### src/rtl/ram_rd_pkg.sv
// Shared types and constants for the operand-RAM read sequencer.
// State codes are kept as fixed localparams so the encoding matches older netlists.
package ram_rd_pkg;

  localparam int RD_DEPTH = 10;
  localparam int RD_AW    = 6;
  localparam int RD_DW    = 16;

  localparam logic [15:0] RD_CLEAR_DATA = 16'h0000;

  localparam logic [1:0] ST_IDLE   = 2'd0;
  localparam logic [1:0] ST_STREAM = 2'd1;
  localparam logic [1:0] ST_FIN    = 2'd2;

  typedef enum logic [1:0] {
    IDLE   = ST_IDLE,
    STREAM = ST_STREAM,
    FIN    = ST_FIN
  } rd_state_e;

  // A request is serviceable only if it names 1..depth words starting inside the RAM.
  function automatic logic rd_req_ok(input int base, input int len, input int depth);
    return (len != 0) && (len <= depth) && (base < depth);
  endfunction

endpackage

### src/rtl/ram_stream_reader_if.sv
// RAM port plus outbound valid/ready stream of the read sequencer.
// master = sequencer side, slave = RAM/datapath side.
interface ram_stream_reader_if
  import ram_rd_pkg::*;
#(
  parameter int AW = RD_AW,
  parameter int DW = RD_DW
);

  logic [AW-1:0] mem_a;
  logic          mem_we;
  logic [DW-1:0] mem_di;
  logic [DW-1:0] mem_do;
  logic          m_valid;
  logic          m_ready;
  logic [DW-1:0] m_data;
  logic          m_last;

  modport master (
    output mem_a, mem_we, mem_di, m_valid, m_data, m_last,
    input  mem_do, m_ready
  );

  modport slave (
    input  mem_a, mem_we, mem_di, m_valid, m_data, m_last,
    output mem_do, m_ready
  );

endinterface

### src/rtl/ram_rd_addr_ctr.sv
// Loadable address counter wrapping at DEPTH-1 (non power-of-2), plus a
// remaining-word down-counter whose last flag marks the final beat.
module ram_rd_addr_ctr
  import ram_rd_pkg::*;
#(
  parameter int DEPTH = RD_DEPTH,
  parameter int AW    = RD_AW
) (
  input  logic          clk,
  input  logic          rst,
  input  logic          i_load,
  input  logic          i_step,
  input  logic [AW-1:0] i_base,
  input  logic [AW-1:0] i_len,
  output logic [AW-1:0] o_addr,
  output logic          o_last
);

  logic [AW-1:0] r_addr;
  logic [AW-1:0] r_rem;

  always_ff @(posedge clk) begin
    if (rst) begin
      r_addr <= '0;
      r_rem  <= '0;
    end else if (i_load) begin
      r_addr <= i_base;
      r_rem  <= i_len;
    end else if (i_step) begin
      r_addr <= (r_addr == AW'(DEPTH - 1)) ? '0 : r_addr + AW'(1);
      r_rem  <= r_rem - AW'(1);
    end
  end

  assign o_addr = r_addr;
  assign o_last = (r_rem == AW'(1));

endmodule

### src/rtl/ram_stream_reader.sv
// Drains a programmed window of the operand RAM as a valid/ready stream.
// Optional clear-on-read behind each consumed word: define RAM_RD_CLEAR_ON_READ_EN.
module ram_stream_reader
  import ram_rd_pkg::*;
#(
  parameter int DEPTH = RD_DEPTH,
  parameter int AW    = RD_AW,
  parameter int DW    = RD_DW
) (
  input  logic                clk,
  input  logic                rst,
  input  logic                start,
  input  logic [AW-1:0]       base_addr,
  input  logic [AW-1:0]       len,
  output logic                busy,
  output logic                done,
  output logic                err,
  ram_stream_reader_if.master bus
);

  rd_state_e     r_state;
  logic          r_err;
  logic          w_req_ok;
  logic          w_load;
  logic          w_valid;
  logic          w_hs;
  logic          w_last;
  logic [AW-1:0] w_addr;

  assign w_req_ok = rd_req_ok(32'(base_addr), 32'(len), DEPTH);
  assign w_load   = (r_state == IDLE) && start && w_req_ok;
  assign w_valid  = (r_state == STREAM);
  assign w_hs     = w_valid && bus.m_ready;

  ram_rd_addr_ctr #(
    .DEPTH (DEPTH),
    .AW    (AW)
  ) u_ctr (
    .clk    (clk),
    .rst    (rst),
    .i_load (w_load),
    .i_step (w_hs),
    .i_base (base_addr),
    .i_len  (len),
    .o_addr (w_addr),
    .o_last (w_last)
  );

  always_ff @(posedge clk) begin
    if (rst) begin
      r_state <= IDLE;
      r_err   <= 1'b0;
    end else begin
      unique case (r_state)
        IDLE: begin
          if (start) begin
            r_state <= w_req_ok ? STREAM : FIN;
            r_err   <= !w_req_ok;
          end
        end
        STREAM: begin
          if (w_hs && w_last) begin
            r_state <= FIN;
          end
        end
        FIN:     r_state <= IDLE;
        default: r_state <= IDLE;
      endcase
    end
  end

  assign busy = (r_state != IDLE);
  assign done = (r_state == FIN);
  assign err  = done && r_err;

  assign bus.m_valid = w_valid;
  assign bus.m_last  = w_valid && w_last;
  assign bus.m_data  = w_valid ? bus.mem_do : '0;
  assign bus.mem_a   = w_addr;
  assign bus.mem_di  = DW'(RD_CLEAR_DATA);

`ifdef RAM_RD_CLEAR_ON_READ_EN
  // Gated by rst so a reset landing on a handshake edge leaves the entry intact.
  assign bus.mem_we = w_hs && !rst;
`else
  assign bus.mem_we = 1'b0;
`endif

endmodule

### src/flat_wrapper.sv
// flat-port wrapper written by rule: the top's interface ports become plain ports
module ram_stream_reader_flat import ram_rd_pkg::*;
#(
  parameter int DEPTH = RD_DEPTH,
  parameter int AW    = RD_AW,
  parameter int DW    = RD_DW
)
  (clk, rst, start, base_addr, len, busy, done, err, bus_mem_a, bus_mem_we, bus_mem_di, bus_m_valid, bus_m_data, bus_m_last, bus_mem_do, bus_m_ready);
  ram_stream_reader_if #(.AW(AW), .DW(DW)) bus_i ();
  input  logic clk;
  input  logic rst;
  input  logic start;
  input  logic [AW-1:0] base_addr;
  input  logic [AW-1:0] len;
  output logic busy;
  output logic done;
  output logic err;
  output wire logic [$bits(bus_i.mem_a)-1:0] bus_mem_a;
  output wire logic [$bits(bus_i.mem_we)-1:0] bus_mem_we;
  output wire logic [$bits(bus_i.mem_di)-1:0] bus_mem_di;
  output wire logic [$bits(bus_i.m_valid)-1:0] bus_m_valid;
  output wire logic [$bits(bus_i.m_data)-1:0] bus_m_data;
  output wire logic [$bits(bus_i.m_last)-1:0] bus_m_last;
  input wire logic [$bits(bus_i.mem_do)-1:0] bus_mem_do;
  input wire logic [$bits(bus_i.m_ready)-1:0] bus_m_ready;
  assign bus_mem_a = bus_i.mem_a;
  assign bus_mem_we = bus_i.mem_we;
  assign bus_mem_di = bus_i.mem_di;
  assign bus_m_valid = bus_i.m_valid;
  assign bus_m_data = bus_i.m_data;
  assign bus_m_last = bus_i.m_last;
  assign bus_i.mem_do = bus_mem_do;
  assign bus_i.m_ready = bus_m_ready;
  ram_stream_reader #(.DEPTH(DEPTH), .AW(AW), .DW(DW)) u_core (.clk(clk), .rst(rst), .start(start), .base_addr(base_addr), .len(len), .busy(busy), .done(done), .err(err), .bus(bus_i));
endmodule
### config.mk
export PLATFORM = asap7
export DESIGN_NAME = ram_stream_reader_flat
export DESIGN_NICKNAME = d
export VERILOG_FILES = /design/src/rtl/ram_rd_pkg.sv /design/src/rtl/ram_stream_reader_if.sv /design/src/rtl/ram_rd_addr_ctr.sv /design/src/rtl/ram_stream_reader.sv /design/src/flat_wrapper.sv
export SDC_FILE = /design/constraint.sdc
export NUM_CORES = 1
export LEC_CHECK = 0
export ABC_AREA = 0
export BUFFER_PORTS_ARGS = -buffer_cell BUFx2_ASAP7_75t_R
export CELL_PAD_IN_SITES_DETAIL_PLACEMENT = 1
export CELL_PAD_IN_SITES_GLOBAL_PLACEMENT = 1
export CORE_MARGIN = 0.5
export CORE_UTILIZATION = 32
export CORNER = TC
export DETAILED_ROUTE_END_ITERATION = 12
export PLACE_DENSITY = 0.9
export SKIP_LAST_GASP = 1
export SLEW_MARGIN = 10
export SYNTH_ARGS = -nofsm -noshare
export SYNTH_HDL_FRONTEND = slang
export SYNTH_SLANG_ARGS = --single-unit
### constraint.sdc
# times in ps, capacitances in fF
create_clock -name clk -period 290 [get_ports clk]
set_input_delay 0 -clock clk [delete_from_list [all_inputs] [get_ports clk]]
set_output_delay 0 -clock clk [all_outputs]
set_load 2 [all_outputs]
Yosys cells after proc, flatten, opt, wreduce, memory -nomap -nowiden

Cells that the tools add are included.

Add/subtract/negate cells: 2
Multipliers: 0
Divide/modulo/power cells: 0
Order comparisons: 2
Equality and inequality tests: 6
Shift operators: 0
Mux-type cells: 10
Bitwise operators: 0
Reductions and logical operators: 15

Operator list:

| cell                | number |
|---|---|
| $mux 6              | 5 |
| $mux 16             | 1 |
| $logic_and 1x1->1   | 8 |
| $add 6x1->6 const B | 1 |
| $eq 6x1->1 const B  | 1 |
| $eq 6x4->1 const B  | 1 |
| $le 6x4->1 const B  | 1 |
| $lt 6x4->1 const B  | 1 |
| $mux 2              | 3 |
| $reduce_bool 6->1   | 1 |
| $sub 6x1->6 const B | 1 |
| $ne 2x2->1 const B  | 2 |
| $pmux 2 s2          | 1 |
| $reduce_and 2->1    | 2 |
| $reduce_bool 2->1   | 2 |
| $eq 2x1->1 const B  | 1 |
| $eq 2x2->1 const B  | 1 |
| $logic_not 2->1     | 1 |
| $logic_not 1->1     | 1 |

Flip-flop bits (word level): 15
Latch bits: 0
Bits in writable memories: 0
Bits in read-only memories: 0
Bits of input ports: 32
Output and inout bits: 44
Memories: 0

Longest topological paths before layout

Gate-level depths: netlist (run 1).

Word-level depth: 6
Mapped depth: 6
Gate-level depth less buffers: 5

Cells and area by module

A second synthesis (run 1) with hierarchy kept.

Cells, all modules: 158
Area, all modules: 18.240 µm²

By module, submodules not included:

| module            | times used | cells an instance | area each (µm²) |
|---|---|---|---|
| ram_rd_addr_ctr   | 1          | 86                | 11.329 |
| ram_stream_reader | 1          | 72                | 6.911 |

Worst setup path after synthesis (run 1)

Ideal clock, no wire load.

Kind: register to register
Start point: reg u_core.r_state[0]
End point: reg u_core.u_ctr.r_addr[0] (netlist: u_core.u_ctr.o_addr[0])
Data arrival time: 222.5 ps
Setup slack: 48.5 ps
Cell stages (with the launch flop): 7
Path buffers: 1
Clock period less this slack: 241.5 ps
Cell sequence: DFFHQNx1 > INVx1 > BUFx3 > AND3x1 > XNOR2x2 > AND2x2 > OA21x2

Cells in the longest elaborated chain, start to end: 4

Ends and longest elaborated chain:

| what                                        | line                    | source |
|---|---|---|
| from (decl)                                 | ram_stream_reader.sv:21 | `rd_state_e r_state;` |
| from (signal assigned)                      | ram_stream_reader.sv:57 | `r_state <= w_req_ok ? STREAM : FIN;` |
| $logic_not 2->1                             | ram_stream_reader.sv:31 | `assign w_load = (r_state == IDLE) && start && w_req_ok;` |
| $logic_and 1x1->1 (2 in a row)              | ram_stream_reader.sv:31 |  |
| $mux 6 or $reduce_bool 2->1 (tied branches) | -                       |  |
| to (signal assigned)                        | ram_rd_addr_ctr.sv:27   | `r_addr <= i_base;` |
| to (signal assigned)                        | ram_rd_addr_ctr.sv:30   | `r_addr <= (r_addr == AW'(DEPTH - 1)) ? '0 : r_addr + AW'(1);` |
| to (decl)                                   | ram_rd_addr_ctr.sv:19   | `logic [AW-1:0] r_addr;` |

Parallel ways exist; a longest one is shown, timed or not.
A chain may end at the register's enable or synchronous reset.

Final worst setup path (run 1)

Start point: reg u_core.r_state[0]
End point: reg u_core.u_ctr.r_addr[3] (netlist: u_core.u_ctr.o_addr[3])

Same word-level chain as after synthesis.

==> reports/summary.md, run 1 <==
The global placer's final weighted congestion was 0.498; the number of slew-limit violations in the final report was 0. For the pin with the worst max-slew slack, the measured transition is 71.2 ps. The timing-limited maximum frequency came out at 3970 MHz.

For the fraction of M3 tracks used by global routing, the log shows 0.143. Total count of hold-check failures in the final report: 0. STA classifies the critical path endpoint as a register.

The run gives 0 as the count of endpoints failing setup in the final report. The run gives 0.328 as the initial cell density of the core. The area added between synthesis and finish is 37.7%. The post-synthesis sequential area ratio was 0.271. For this run, the number of standard cells in the final layout without fillers is 266. Chip height: 8.11 µm. The CTS root buffer is BUFx2_ASAP7_75t_R. Clock-pin slew was measured on the worst setup and hold paths at 27 ps.

The global-route usage over all layers was 0.0747. The tools report the routing usage on M2 as 0.161. Average instance area after synthesis: 0.112 µm².

The most area-hungry cell type in the Yosys netlist was DFFHQNx1_ASAP7_75t_R. In this run the standard cell core region covers 49.3 µm². Prior to clock tree synthesis, the placed netlist has a worst setup slack of 43.4 ps. For the number of warning messages in the yosys log, the log shows 1. The hold buffer count at CTS was 12; the source-to-sink clock delay at the later pin of the worst-skew pair was 43 ps. Using the TritonRoute via totals, the vias-per-cell ratio works out to 5.48. Counting the buffers created by CTS gives 3. Counting instances, the worst hold path has a depth of 3. The share of the synthesized area in the top cell type was 0.271; the number of fill cells was 380. In this run the critical register-to-register path is captured at u_core.u_ctr.o_addr[3].

The async set or reset register ratio after synthesis is 0. The worst hold path terminates at u_core.r_state[1]. The worst register-to-register path begins at u_core.r_state[0]. The post-layout minimum cycle time was 252 ps; the power per unit of standard cell area was 5560 nW/µm².

For the number of sinks handled by clock tree synthesis, the log shows 15. Among all flip-flop cells after synthesis, the most frequent one is DFFHQNx1_ASAP7_75t_R. The number of gates resized after CTS was 0.

The worst slew margin relative to its limit came out at 0.777. For the reported leakage power, the log shows 21.8 nW. The logs give 38 ps for the slack of the worst reg-to-reg path and 16.2 µm² for the total standard cell area after synthesis. Yosys instantiated no cell more often than AND3x1_ASAP7_75t_R. The share of the clock period used by the worst path after layout is 0.868.

The logs give 26 for the number of standard-cell rows in the floorplan and 65.7 µm² for the die outline area. IR analysis of the VDD net gives a maximum drop of 0.00162 V. Across all layers, the routed design uses 1,458 vias. The launching element type of the critical path is a register. The M4 layer usage reported by global route came out at 0.0251.

Synthesis produced a netlist whose cell count is 144. The worst hold path belongs to the class primary input to register. TritonCTS built the clock tree.

The number of cells traversed by the worst register-to-register path was 6; the maximum number of pins on one net before global-route repair was 21. The antenna diode instance count is 0, and the chip width is 8.11 µm. Setup repair after global routing left no endpoint under its margin.

76 I/O pins were placed. The most heavily used metal layer in global routing was M2. The CTS H-tree depth is 1, and the half-perimeter wire length after placement is 300 µm. The clock arrives with 2.60 ps of skew.

The biggest fanout along the worst timing path was 11; the post-CTS setup buffer count was 0. Counting flops and latches in the post-synthesis netlist gives 15. The setup slack of the critical path after layout came out at 38.3 ps.

Number of search-and-repair iterations in the first detailed-routing pass: 3. The fraction of final layout cells sized beyond drive strength 1 was 0.514; the number of nets still failing antenna checks after routing was 0. After the first detailed-routing iteration, the DRC count stood at 17. Clock tree buffer depth: 2. In the post-synthesis netlist, the biggest area contributors are DFFHQNx1_ASAP7_75t_R 27%, AND3x1_ASAP7_75t_R 15%, BUFx2_ASAP7_75t_R 9.0%, AND2x2_ASAP7_75t_R 6.0%, XNOR2x2_ASAP7_75t_R 6.0%.

The flow ran to the end, and the final reports show no timing, DRC or antenna violations. The number of remaining DRC errors came out at 0. The net count of the finished layout is 247.

The critical path class is register to register. The tools report the count of cell types in the netlist as 30. At the worst endpoint, the required time is 326 ps.

By count the netlist is led by 27 x AND3x1_ASAP7_75t_R, 20 x BUFx2_ASAP7_75t_R, 15 x DFFHQNx1_ASAP7_75t_R, 15 x INVx1_ASAP7_75t_R, 11 x AND2x2_ASAP7_75t_R. The routed length per placed instance works out to 1.43 µm. The worst hold path begins at bus_m_ready.

The total of max-cap violations was 0; the critical path arrival was 287 ps. The logs give 1,533 for the number of global-route vias before repair and 380 µm for the wire length after detailed routing. The first global-routing pass estimated 639 µm of wire.

During placement, the flow inserted port buffers numbering 58. After detailed placement, the design holds a cell count of 250. The run gives 0 ps as the summed negative setup slack over all endpoints.

Global routing finished with a remaining overflow of 0.
## cells by family after synthesis
kind of cell,count (synthesis),synth area share
buffers and inverters,37,0.145
other,1,0.00271
and+or+nand+nor,58,0.340
AOI/OAI and AO/OA,26,0.171
xor gates and xnor gates,7,0.0695
DFF,15,0.271
## worst max-delay path, stage by stage, from the launching register on
cell	delay, ps
DFFHQNx1_ASAP7_75t_R	72
AND3x1_ASAP7_75t_R	36
AND3x2_ASAP7_75t_R	43
NAND2x2_ASAP7_75t_R	26
OA22x2_ASAP7_75t_R	34
AOI21x1_ASAP7_75t_R	12
BUFx2_ASAP7_75t_R	19
## worst max path at each step
stage                                 start                     end  slack, ps  cells after the start
final                     u_core.r_state[0]  u_core.u_ctr.o_addr[3]         38                      6
after global routing      u_core.r_state[0]  u_core.u_ctr.o_addr[3]         29                      6
after CTS                 u_core.r_state[0]  u_core.u_ctr.o_addr[3]         40                      6
after detailed placement  u_core.r_state[1]   u_core.u_ctr.r_rem[5]         43                      5
after global placement    u_core.r_state[0]  u_core.u_ctr.o_addr[2]         46                      5
after floorplan           u_core.r_state[0]  u_core.u_ctr.o_addr[0]         49                      6
## registers in the layout (all words and copies together), names as in the netlist
signal and flops:
u_core.r_err 1, u_core.r_state 2, u_core.u_ctr.o_addr 6, u_core.u_ctr.r_rem 6
## stage by stage
| step | hold WS, ps | cell area, µm² | utilization | power [W] |
|---|---|---|---|---|
| final | 3.67 | 22.2 | 0.451 | 0.000124 |
| after global routing | 3.10 | 22.2 | 0.451 | 0.000127 |
| after CTS | 3.93 | 22.2 | 0.451 | 0.000123 |
| after detailed placement | 16.8 | 21.1 | 0.428 | 0.0000902 |
| after global placement | 16.7 | 21.1 | 0.428 | 0.0000899 |
| after floorplan | -5.29 | 16.9 | - | 0.0000834 |
## layout by cell type (no fill, tap or decap), drive strengths merged
| cell type | count |
|---|---|
| AOI21 | 4 |
| NAND2 | 2 |
| OR3 | 3 |
| NOR2 | 2 |
| OR2 | 1 |
| OA21 | 6 |
| BUF | 76 |
| TIELO | 17 |
| OA22 | 1 |
| AND3 | 28 |
| AO32 | 1 |
| OA211 | 4 |
| AND2 | 12 |
| OAI21 | 1 |
| XOR2 | 1 |
| AND4 | 3 |
| AO21 | 8 |
| XNOR2 | 6 |
| OAI22 | 1 |
| NAND3 | 2 |
| OR4 | 4 |
| INV | 15 |
| DFFHQN | 15 |
| AND5 | 1 |
## per-layer routing
layer | up-vias | wire length, µm
M5 | 0 | 19
M7 | - | 0
M6 | 0 | 0
M3 | 98 | 168
M2 | 734 | 157
M4 | 26 | 34
M1 | 600 | -
## where the power goes
group          switching, W  internal (W)  total (W)
registers       0.000000889     0.0000621  0.0000630
logic             0.0000138     0.0000131  0.0000269
clock network     0.0000197     0.0000140  0.0000338
## cell type report
class	count	area, µm²	area share
Sequential cell	15	4.37	0.197
Timing Repair Buffer	72	5.28	0.237
Inverter	15	0.656	0.0295
Clock buffer	4	0.292	0.0131
Tap cell	52	1.52	0.0682
Multi-Input combinational cell	91	9.39	0.422
Tie cell	17	0.744	0.0334
Note: power is estimated with default switching activity, not from simulation.
==> inputs of run 2 (changes only) <==
Settings changed: CORE_UTILIZATION 32 to 29, PLACE_DENSITY 0.9 to 0.86, SKIP_LAST_GASP 1 to unset.
Clock period 290 ps to 220 ps, I/O delays scaled along.
==> reports/summary.md, run 2 (synthesized netlist as in run 1, its figures left out) <==
The run finished, with violations left. The final reports fail on setup timing. The tools report the start point of the worst hold path as base_addr[0] (was bus_m_ready).

The setup slack of the critical path after layout is -16.1 ps (was 38.3 ps), and the routing usage on M2 is 0.168 (was 0.161). Crit-path cells: INVx1, OR3x2, OR4x1, XNOR2x2, AND2x2 (was AND3x1, AND3x2, NAND2x2, OA22x2, AOI21x1, BUFx2). Highest-delay cell along the critical path: DFFHQNx1_ASAP7_75t_R (unchanged). The power per unit of standard cell area was 8370 nW/µm² (was 5560 nW/µm²); the core region area was 53.9 µm² (was 49.3 µm²). The global-route usage over all layers came out at 0.0832 (was 0.0747). The post-place setup slack was -25.8 ps (was 43.4 ps); the source-to-sink clock delay at the later pin of the worst-skew pair was 47 ps (was 43 ps). The fraction of M3 tracks used by global routing is 0.178 (was 0.143), and the worst ir drop on vdd is 0.00326 V (was 0.00162 V).

The wire length after detailed routing is 451 µm (was 380 µm), and the fraction of final layout cells sized beyond drive strength 1 is 0.579 (was 0.514). Endpoint of the worst register-to-register path: u_core.u_ctr.o_addr[5] (was u_core.u_ctr.o_addr[3]). The chip width was 8.46 µm (was 8.11 µm); the first-pass GRT wire length was 724 µm (was 639 µm). The worst slew margin relative to its limit came out at 0.765 (was 0.777).

The via count was 1,560 (was 1,458). For the storage element area, the log shows 4.37 µm² (unchanged). The slack of the worst reg-to-reg path was -16 ps (was 38 ps); the number of vias per cell after detailed routing was 5.31 (was 5.48). The number of sinks handled by clock tree synthesis is 15 (unchanged). The logs give 0 (unchanged) for the number of remaining DRC errors and 10.1 µm² (was 9.39 µm²) for the area of combinational cells with multiple inputs. The count of endpoints failing setup in the final report was 14 (was 0). The tools report the final worst clock skew as 4.77 ps (was 2.60 ps). Leading cell type in the layout, fill and taps excluded: BUFx2_ASAP7_75t_R (unchanged). The number of global-route vias before repair was 1,587 (was 1,533).

Critical path class: register to register (unchanged). Worst stage delay on the critical path: 73 ps (was 72 ps). The routed length per placed instance is 1.53 µm (was 1.43 µm).

The number of nets still failing antenna checks after routing was 0 (unchanged). The tools report the critical path arrival as 273 ps (was 287 ps). The half-perimeter wire length after placement was 327 µm (was 300 µm).

The CTS H-tree depth is 1 (unchanged). Share of the clock period used by the worst path after layout: 1.07 (was 0.868). The area added between synthesis and finish was 60.2% (was 37.7%); the clock edge transition at the registers on the reported setup and hold paths was 33 ps (was 27 ps). The tools report the M4 layer usage reported by global route as 0.0180 (was 0.0251). The tools report the timing-limited maximum frequency as 4240 MHz (was 3970 MHz). The nature of the critical path endpoint is a register (unchanged). The tools report the reg-to-reg critical path startpoint as u_core.r_state[1] (was u_core.r_state[0]).

For the count of placed standard cells in the final layout, fillers left out, the log shows 294 (was 266). The tools report the maximum number of pins on one net before global-route repair as 17 (was 21). The tools report the end point of the most critical hold path as u_core.u_ctr.o_addr[0] (was u_core.r_state[1]). The run gives 409 (was 380) as the number of fill cells. Number of I/O pins: 76 (unchanged). The CTS root buffer was BUFx2_ASAP7_75t_R (unchanged). The worst path required time was 256 ps (was 326 ps); the number of standard-cell rows in the floorplan was 27 (was 26). The number of cells traversed by the worst register-to-register path works out to 5 (was 6). The clock tree buffer depth was 2 (unchanged); the count of cells along the worst hold path was 4 (was 3). The tools report the detailed router's first-iteration violation count as 5 (was 17). The number of slew-limit violations in the final report was 0 (unchanged). Setup repair after global routing could not meet its margin everywhere. The biggest fanout along the worst timing path came out at 5 (was 11).

The initial cell density of the core was 0.300 (was 0.328); the transition time at the pin with the least slew margin was 75.3 ps (was 71.2 ps). The run gives 0 (unchanged) as the total count of hold-check failures in the final report. The post-layout minimum cycle time is 236 ps (was 252 ps), and the number of search-and-repair iterations in the first detailed-routing pass is 2 (was 3).

The worst hold path class is primary input to register (unchanged). The run gives -108 ps (was 0 ps) as the summed negative setup slack over all endpoints. Top library cells by usage in the layout, fill and taps aside: 72 x BUFx2_ASAP7_75t_R, 26 x AND3x1_ASAP7_75t_R, 22 x BUFx3_ASAP7_75t_R, 17 x TIELOx1_ASAP7_75t_R, 15 x DFFHQNx1_ASAP7_75t_R (was 74 x BUFx2_ASAP7_75t_R, 27 x AND3x1_ASAP7_75t_R, 17 x TIELOx1_ASAP7_75t_R, 15 x INVx1_ASAP7_75t_R, 15 x DFFHQNx1_ASAP7_75t_R). The logs give 28.8 nW (was 21.8 nW) for the reported leakage power and 0.493 (was 0.498) for the global placer's final weighted congestion.

The tools report the core utilization of the finished layout as 0.480 (was 0.451). The chip height came out at 8.46 µm (was 8.11 µm). The most heavily used metal layer in global routing was M3 (was M2).

The logs give 273 (was 247) for the number of nets in the finished design and 71.6 µm² (was 65.7 µm²) for the die outline area. Antenna diode instance count: 0 (unchanged). The tools report the launching element type of the critical path as a register (unchanged). Overflow left after global routing: 0 (unchanged).

The run gives 0 (unchanged) as the total of max-cap violations. Post-placement cell count: 271 (was 250). TritonCTS built the clock tree. Number of buffers added by the clock tree synthesis step: 3 (unchanged). Source of the critical timing path: u_core.r_state[1] (was u_core.r_state[0]).

The number of port buffers was 58 (unchanged).
[run 2: cell types whose count changed in the layout (fill, tap and decap cells not counted), moves of 2 or more]
| cell | change |
|---|---|
| BUFx3_ASAP7_75t_R | +20 |
| BUFx6f_ASAP7_75t_R | +5 |
| AND2x2_ASAP7_75t_R | -3 |
| AND2x4_ASAP7_75t_R | +3 |
| AND3x4_ASAP7_75t_R | +2 |
| BUFx2_ASAP7_75t_R | -2 |
[run 2: stage by stage]
| step | hold WS [ps] | cell area, µm² | power [W] |
|---|---|---|---|
| final | 3.09 | 25.9 | 0.000217 |
| after global routing | 1.86 | 25.9 | 0.000222 |
| after CTS | 1.73 | 25.5 | 0.000216 |
| after detailed placement | 19.5 | 23.1 | 0.000123 |
| after global placement | 18.7 | 23.1 | 0.000123 |
| after floorplan | -5.29 | 17.1 | 0.000110 |
[run 2: how the worst max path moves through the flow]
| stage | endpoint | slack [ps] | depth (start not counted) |
|---|---|---|---|
| final | u_core.u_ctr.o_addr[5] | -16 | 5 |
| after global routing | u_core.u_ctr.o_addr[5] | -23 | 5 |
| after CTS | u_core.u_ctr.r_rem[3] | -13 | 6 |
| after detailed placement | u_core.u_ctr.r_rem[5] | -26 | 5 |
| after global placement | u_core.u_ctr.r_rem[5] | -21 | 5 |
| after floorplan | u_core.u_ctr.o_addr[5] | -12 | 5 |
[run 2: cell type report]
class                   instances  area share
repair buffers                 97       0.301
inverters                      15      0.0259
flip-flops and latches         15       0.169
well taps                      54      0.0608
tie cells                      17      0.0287
multi-input cells              92       0.389
clock buffers                   4      0.0254
[run 2: worst max-delay path, delay by kind of cell (launching register included)]
family	cells	cell delay, ps
xor+xnor	1	31
flops	1	73
buf+inv	1	20
simple gates	3	102
[run 2: repair_timing]
item / CTS / global route
endpoints found under the hold margin: 9 / 0
setup buffers: 5 / 1
resized for setup: 9 / 8
endpoints found under the setup margin: 28 / 32
gates cloned: 2 / 0
hold buffers: 13 / 0
pin swaps: 14 / 11
[run 2: routing by layer]
| layer | share of wire | vias to the layer above | wire length [µm] |
|---|---|---|---|
| M7 | 0 | - | 0 |
| M6 | 0 | 0 | 0 |
| M5 | 0.040 | 0 | 18 |
| M4 | 0.11 | 24 | 49 |
| M3 | 0.47 | 92 | 214 |
| M2 | 0.37 | 791 | 169 |
| M1 | - | 653 | - |
[run 2: where the power goes]
| part | leakage, nW | internal [W] | switching [W] |
|---|---|---|---|
| Sequential | 3.30 | 0.0000818 | 0.00000110 |
| Clock | 0.921 | 0.0000591 | 0.0000308 |
| Combinational | 24.6 | 0.0000229 | 0.0000210 |
==> inputs of run 3 (changes only) <==
Settings changed: CORE_UTILIZATION 29 to 30, PLACE_DENSITY 0.86 to 0.85, SYNTH_HIERARCHICAL set to 1, SYNTH_MINIMUM_KEEP_SIZE set to 0.
==> reports/summary.md, run 3 <==
The routed length per placed instance came out at 1.60 µm (was 1.53 µm). The detailed router's first-iteration violation count is 4 (was 5), and the number of I/O pins is 76 (unchanged). The critical path class was register to register (unchanged).

Number of buffers added by the clock tree synthesis step: 3 (unchanged). Half-perimeter wire length after placement: 376 µm (was 327 µm). The predominant post-synthesis flop cell is DFFHQNx1_ASAP7_75t_R (unchanged).

The tools report the clock tree buffer depth as 2 (unchanged). The tools report the nature of the critical path endpoint as a register (unchanged). Number of synthesized register bits: 15 (unchanged). The total standard cell area after synthesis was 18.2 µm² (was 16.2 µm²). The CTS root buffer was BUFx2_ASAP7_75t_R (unchanged). The run finished, with violations left.

The global-route usage over all layers is 0.0749 (was 0.0832). Via count: 1,655 (was 1,560). The M2 layer wirelength in the final routing was 192 µm (was 169 µm). Setup repair after global routing could not meet its margin everywhere. The number of nets still failing antenna checks after routing is 0 (unchanged). The logs give 0 (unchanged) for the number of slew-limit violations in the final report and 37 (was 30) for the count of cell types in the netlist. The run gives 257 ps (was 256 ps) as the worst path required time. The post-layout minimum cycle time works out to 245 ps (was 236 ps). Ranking of synthesized cells by instance count: 26 x AND3x1_ASAP7_75t_R, 22 x BUFx2_ASAP7_75t_R, 15 x DFFHQNx1_ASAP7_75t_R (was 27 x AND3x1_ASAP7_75t_R, 20 x BUFx2_ASAP7_75t_R, 15 x DFFHQNx1_ASAP7_75t_R, 15 x INVx1_ASAP7_75t_R, 11 x AND2x2_ASAP7_75t_R). The share of the synthesized area in the top cell type was 0.240 (was 0.271); the routed wire length on M4 was 48 µm (was 49 µm).

The tools report the initial cell density of the core as 0.312 (was 0.300). The first-pass GRT wire length was 742 µm (was 724 µm); the post-place instance area was 25.0 µm² (was 23.1 µm²). The final standard cell area without fillers is 27.2 µm² (was 25.9 µm²).

The overall power is 0.000176 W (was 0.000217 W), and the chip width is 8.80 µm (was 8.46 µm). The run gives 281 (was 273) as the number of nets in the finished design. The critical path arrival was 282 ps (was 273 ps). TritonCTS built the clock tree. Global placer's final weighted congestion: 0.492 (was 0.493). The average instance area after synthesis was 0.115 µm² (was 0.112 µm²); the number of remaining DRC errors was 0 (unchanged).

Final worst clock skew: 3.80 ps (was 4.77 ps). For the CTS H-tree depth, the log shows 1 (unchanged). The transition time at the pin with the least slew margin is 85.1 ps (was 75.3 ps).

The chip height was 8.80 µm (was 8.46 µm); the antenna diode instance count was 0 (unchanged). The number of fill cells was 429 (was 409); the maximum number of pins on one net before global-route repair was 23 (was 17). The final-layout worst hold slack was 1.26 ps (was 3.09 ps); the count of endpoints failing setup in the final report was 30 (was 14). The logs give 28 (was 27) for the number of standard-cell rows in the floorplan and 0.240 (was 0.271) for the post-synthesis sequential area ratio. The power per unit of standard cell area was 6470 nW/µm² (was 8370 nW/µm²). The async set or reset register ratio after synthesis is 0 (unchanged).

The source-to-sink clock delay at the later pin of the worst-skew pair is 46 ps (was 47 ps), and the clock edge transition at the registers on the reported setup and hold paths is 28 ps (was 33 ps). The worst slew margin relative to its limit was 0.734 (was 0.765); the number of vias per cell after detailed routing was 5.44 (was 5.31). The overflow left after global routing was 0 (unchanged). Number of search-and-repair iterations in the first detailed-routing pass: 3 (was 2). The die outline area was 77.4 µm² (was 71.6 µm²); the area added between synthesis and finish was 48.9% (was 60.2%). The tools report the number of global-route vias before repair as 1,703 (was 1,587).

The tools report the launching element type of the critical path as a register (unchanged). The core region area is 58.4 µm² (was 53.9 µm²), and the post-synthesis instance total is 158 (was 144). The worst hold path class was primary input to register (unchanged).

The tools report the M3 wire length as 228 µm (was 214 µm). The biggest fanout along the worst timing path was 8 (was 5). The total count of hold-check failures in the final report came out at 0 (unchanged).

The number of port buffers works out to 58 (unchanged). Top library cells by usage in the layout, fill and taps aside: 71 x BUFx2_ASAP7_75t_R, 25 x AND3x1_ASAP7_75t_R, 21 x BUFx3_ASAP7_75t_R, 17 x TIELOx1_ASAP7_75t_R, 15 x DFFHQNx1_ASAP7_75t_R (was 72 x BUFx2_ASAP7_75t_R, 26 x AND3x1_ASAP7_75t_R, 22 x BUFx3_ASAP7_75t_R, 17 x TIELOx1_ASAP7_75t_R, 15 x DFFHQNx1_ASAP7_75t_R). The most area-hungry cell type in the Yosys netlist was DFFHQNx1_ASAP7_75t_R (unchanged).

Number of sinks handled by clock tree synthesis: 15 (unchanged). The tools report the reported leakage power as 30.8 nW (was 28.8 nW). Fraction of final layout cells sized beyond drive strength 1: 0.581 (was 0.579). The wire length after detailed routing is 486 µm (was 451 µm). Timing-limited maximum frequency: 4080 MHz (was 4240 MHz).

The total of max-cap violations was 0 (unchanged). The tools report the number of warning messages in the yosys log as 34 (was 1). The leading cell type in the layout, fill and taps excluded is BUFx2_ASAP7_75t_R (unchanged).

Violated checks: setup timing (unchanged). The share of the clock period used by the worst path after layout is 1.11 (was 1.07), and the worst ir drop on vdd is 0.00127 V (was 0.00326 V). Cell with the most instances after synthesis: AND3x1_ASAP7_75t_R (unchanged). The setup slack of the critical path after layout is -25.3 ps (was -16.1 ps).

The highest metal layer used by the detailed router was M5 (unchanged). Leading post-synthesis cells by cell area: DFFHQNx1_ASAP7_75t_R 24%, AND3x1_ASAP7_75t_R 12%, BUFx2_ASAP7_75t_R 8.8%, XNOR2x2_ASAP7_75t_R 4.4%, AND2x2_ASAP7_75t_R 4.3% (was DFFHQNx1_ASAP7_75t_R 27%, AND3x1_ASAP7_75t_R 15%, BUFx2_ASAP7_75t_R 9.0%, AND2x2_ASAP7_75t_R 6.0%, XNOR2x2_ASAP7_75t_R 6.0%).
## run 3: worst max-delay path: stages, from the launching register on
cell and delay (ps):
DFFHQNx1_ASAP7_75t_R 60, BUFx3_ASAP7_75t_R 25, INVx2_ASAP7_75t_R 9, AND3x4_ASAP7_75t_R 34, AND5x2_ASAP7_75t_R 45, XNOR2x1_ASAP7_75t_R 23, AO21x1_ASAP7_75t_R 21, AND2x4_ASAP7_75t_R 19
## run 3: path summary, 6_finish.rpt
kind,start,endpoint,slack [ps],cells after the start
max,u_core/r_state[0],u_core/u_ctr/r_rem[4],-25,7
min reg2reg,u_core/r_err,u_core/r_err,67,3
max reg2reg,u_core/r_state[0],u_core/u_ctr/r_rem[4],-25,7
min,bus_m_ready,u_core/r_state[0],1,4
## run 3: cell families (layout without fill, tap and decap cells)
family | Yosys count | count (layout) | synth area share
other cells | 1 | 17 | 0.00240
buf+inv | 41 | 115 | 0.162
compound gates | 27 | 27 | 0.166
xor+xnor | 8 | 8 | 0.0719
flops | 15 | 15 | 0.240
simple gates | 66 | 66 | 0.357
## run 3: what timing repair did
item,4_1_cts,5_1_grt
resized for setup,4,12
cloned,2,2
setup buffers,2,1
pin swaps,8,5
hold endpoints to repair,7,0
hold buffers,9,0
endpoints found under the setup margin,32,31
## run 3: layout make-up
cell class	instances	area, µm²	share of cell area
clock buffer	4	0.292	0.0107
timing repair buffer	97	8.08	0.297
tie	17	0.744	0.0274
inverter	14	0.758	0.0279
multi-input combinational	101	11.3	0.415
sequential	15	4.37	0.161
tap	56	1.63	0.0601
## run 3: where the power goes
part           total [W]  switching (W)  leakage, nW  internal (W)
clock          0.0000467      0.0000282        0.273     0.0000185
combinational  0.0000459      0.0000225         27.2     0.0000234
sequential     0.0000830     0.00000108         3.30     0.0000819
total           0.000176      0.0000518         30.8      0.000124
## run 3: per-stage QoR
| stage | cells | util | worst slack (ps) | TNS, ps |
|---|---|---|---|---|
| floorplan | 174 | - | -55.3 | -480 |
| global placement | 284 | 0.428 | -25.9 | -236 |
| detailed placement | 284 | 0.428 | -30.4 | -298 |
| CTS | 301 | 0.452 | -23.1 | -335 |
| global route | 304 | 0.465 | -30.3 | -573 |
| finish | 304 | 0.465 | -25.3 | -366 |
## run 3: metal layers
metal  track usage  vias up
M4          0.0306       29
M3           0.151       91
M5          0.0174        0
M2           0.163      848
M1               -      687
M7               0        -
M6               0        0
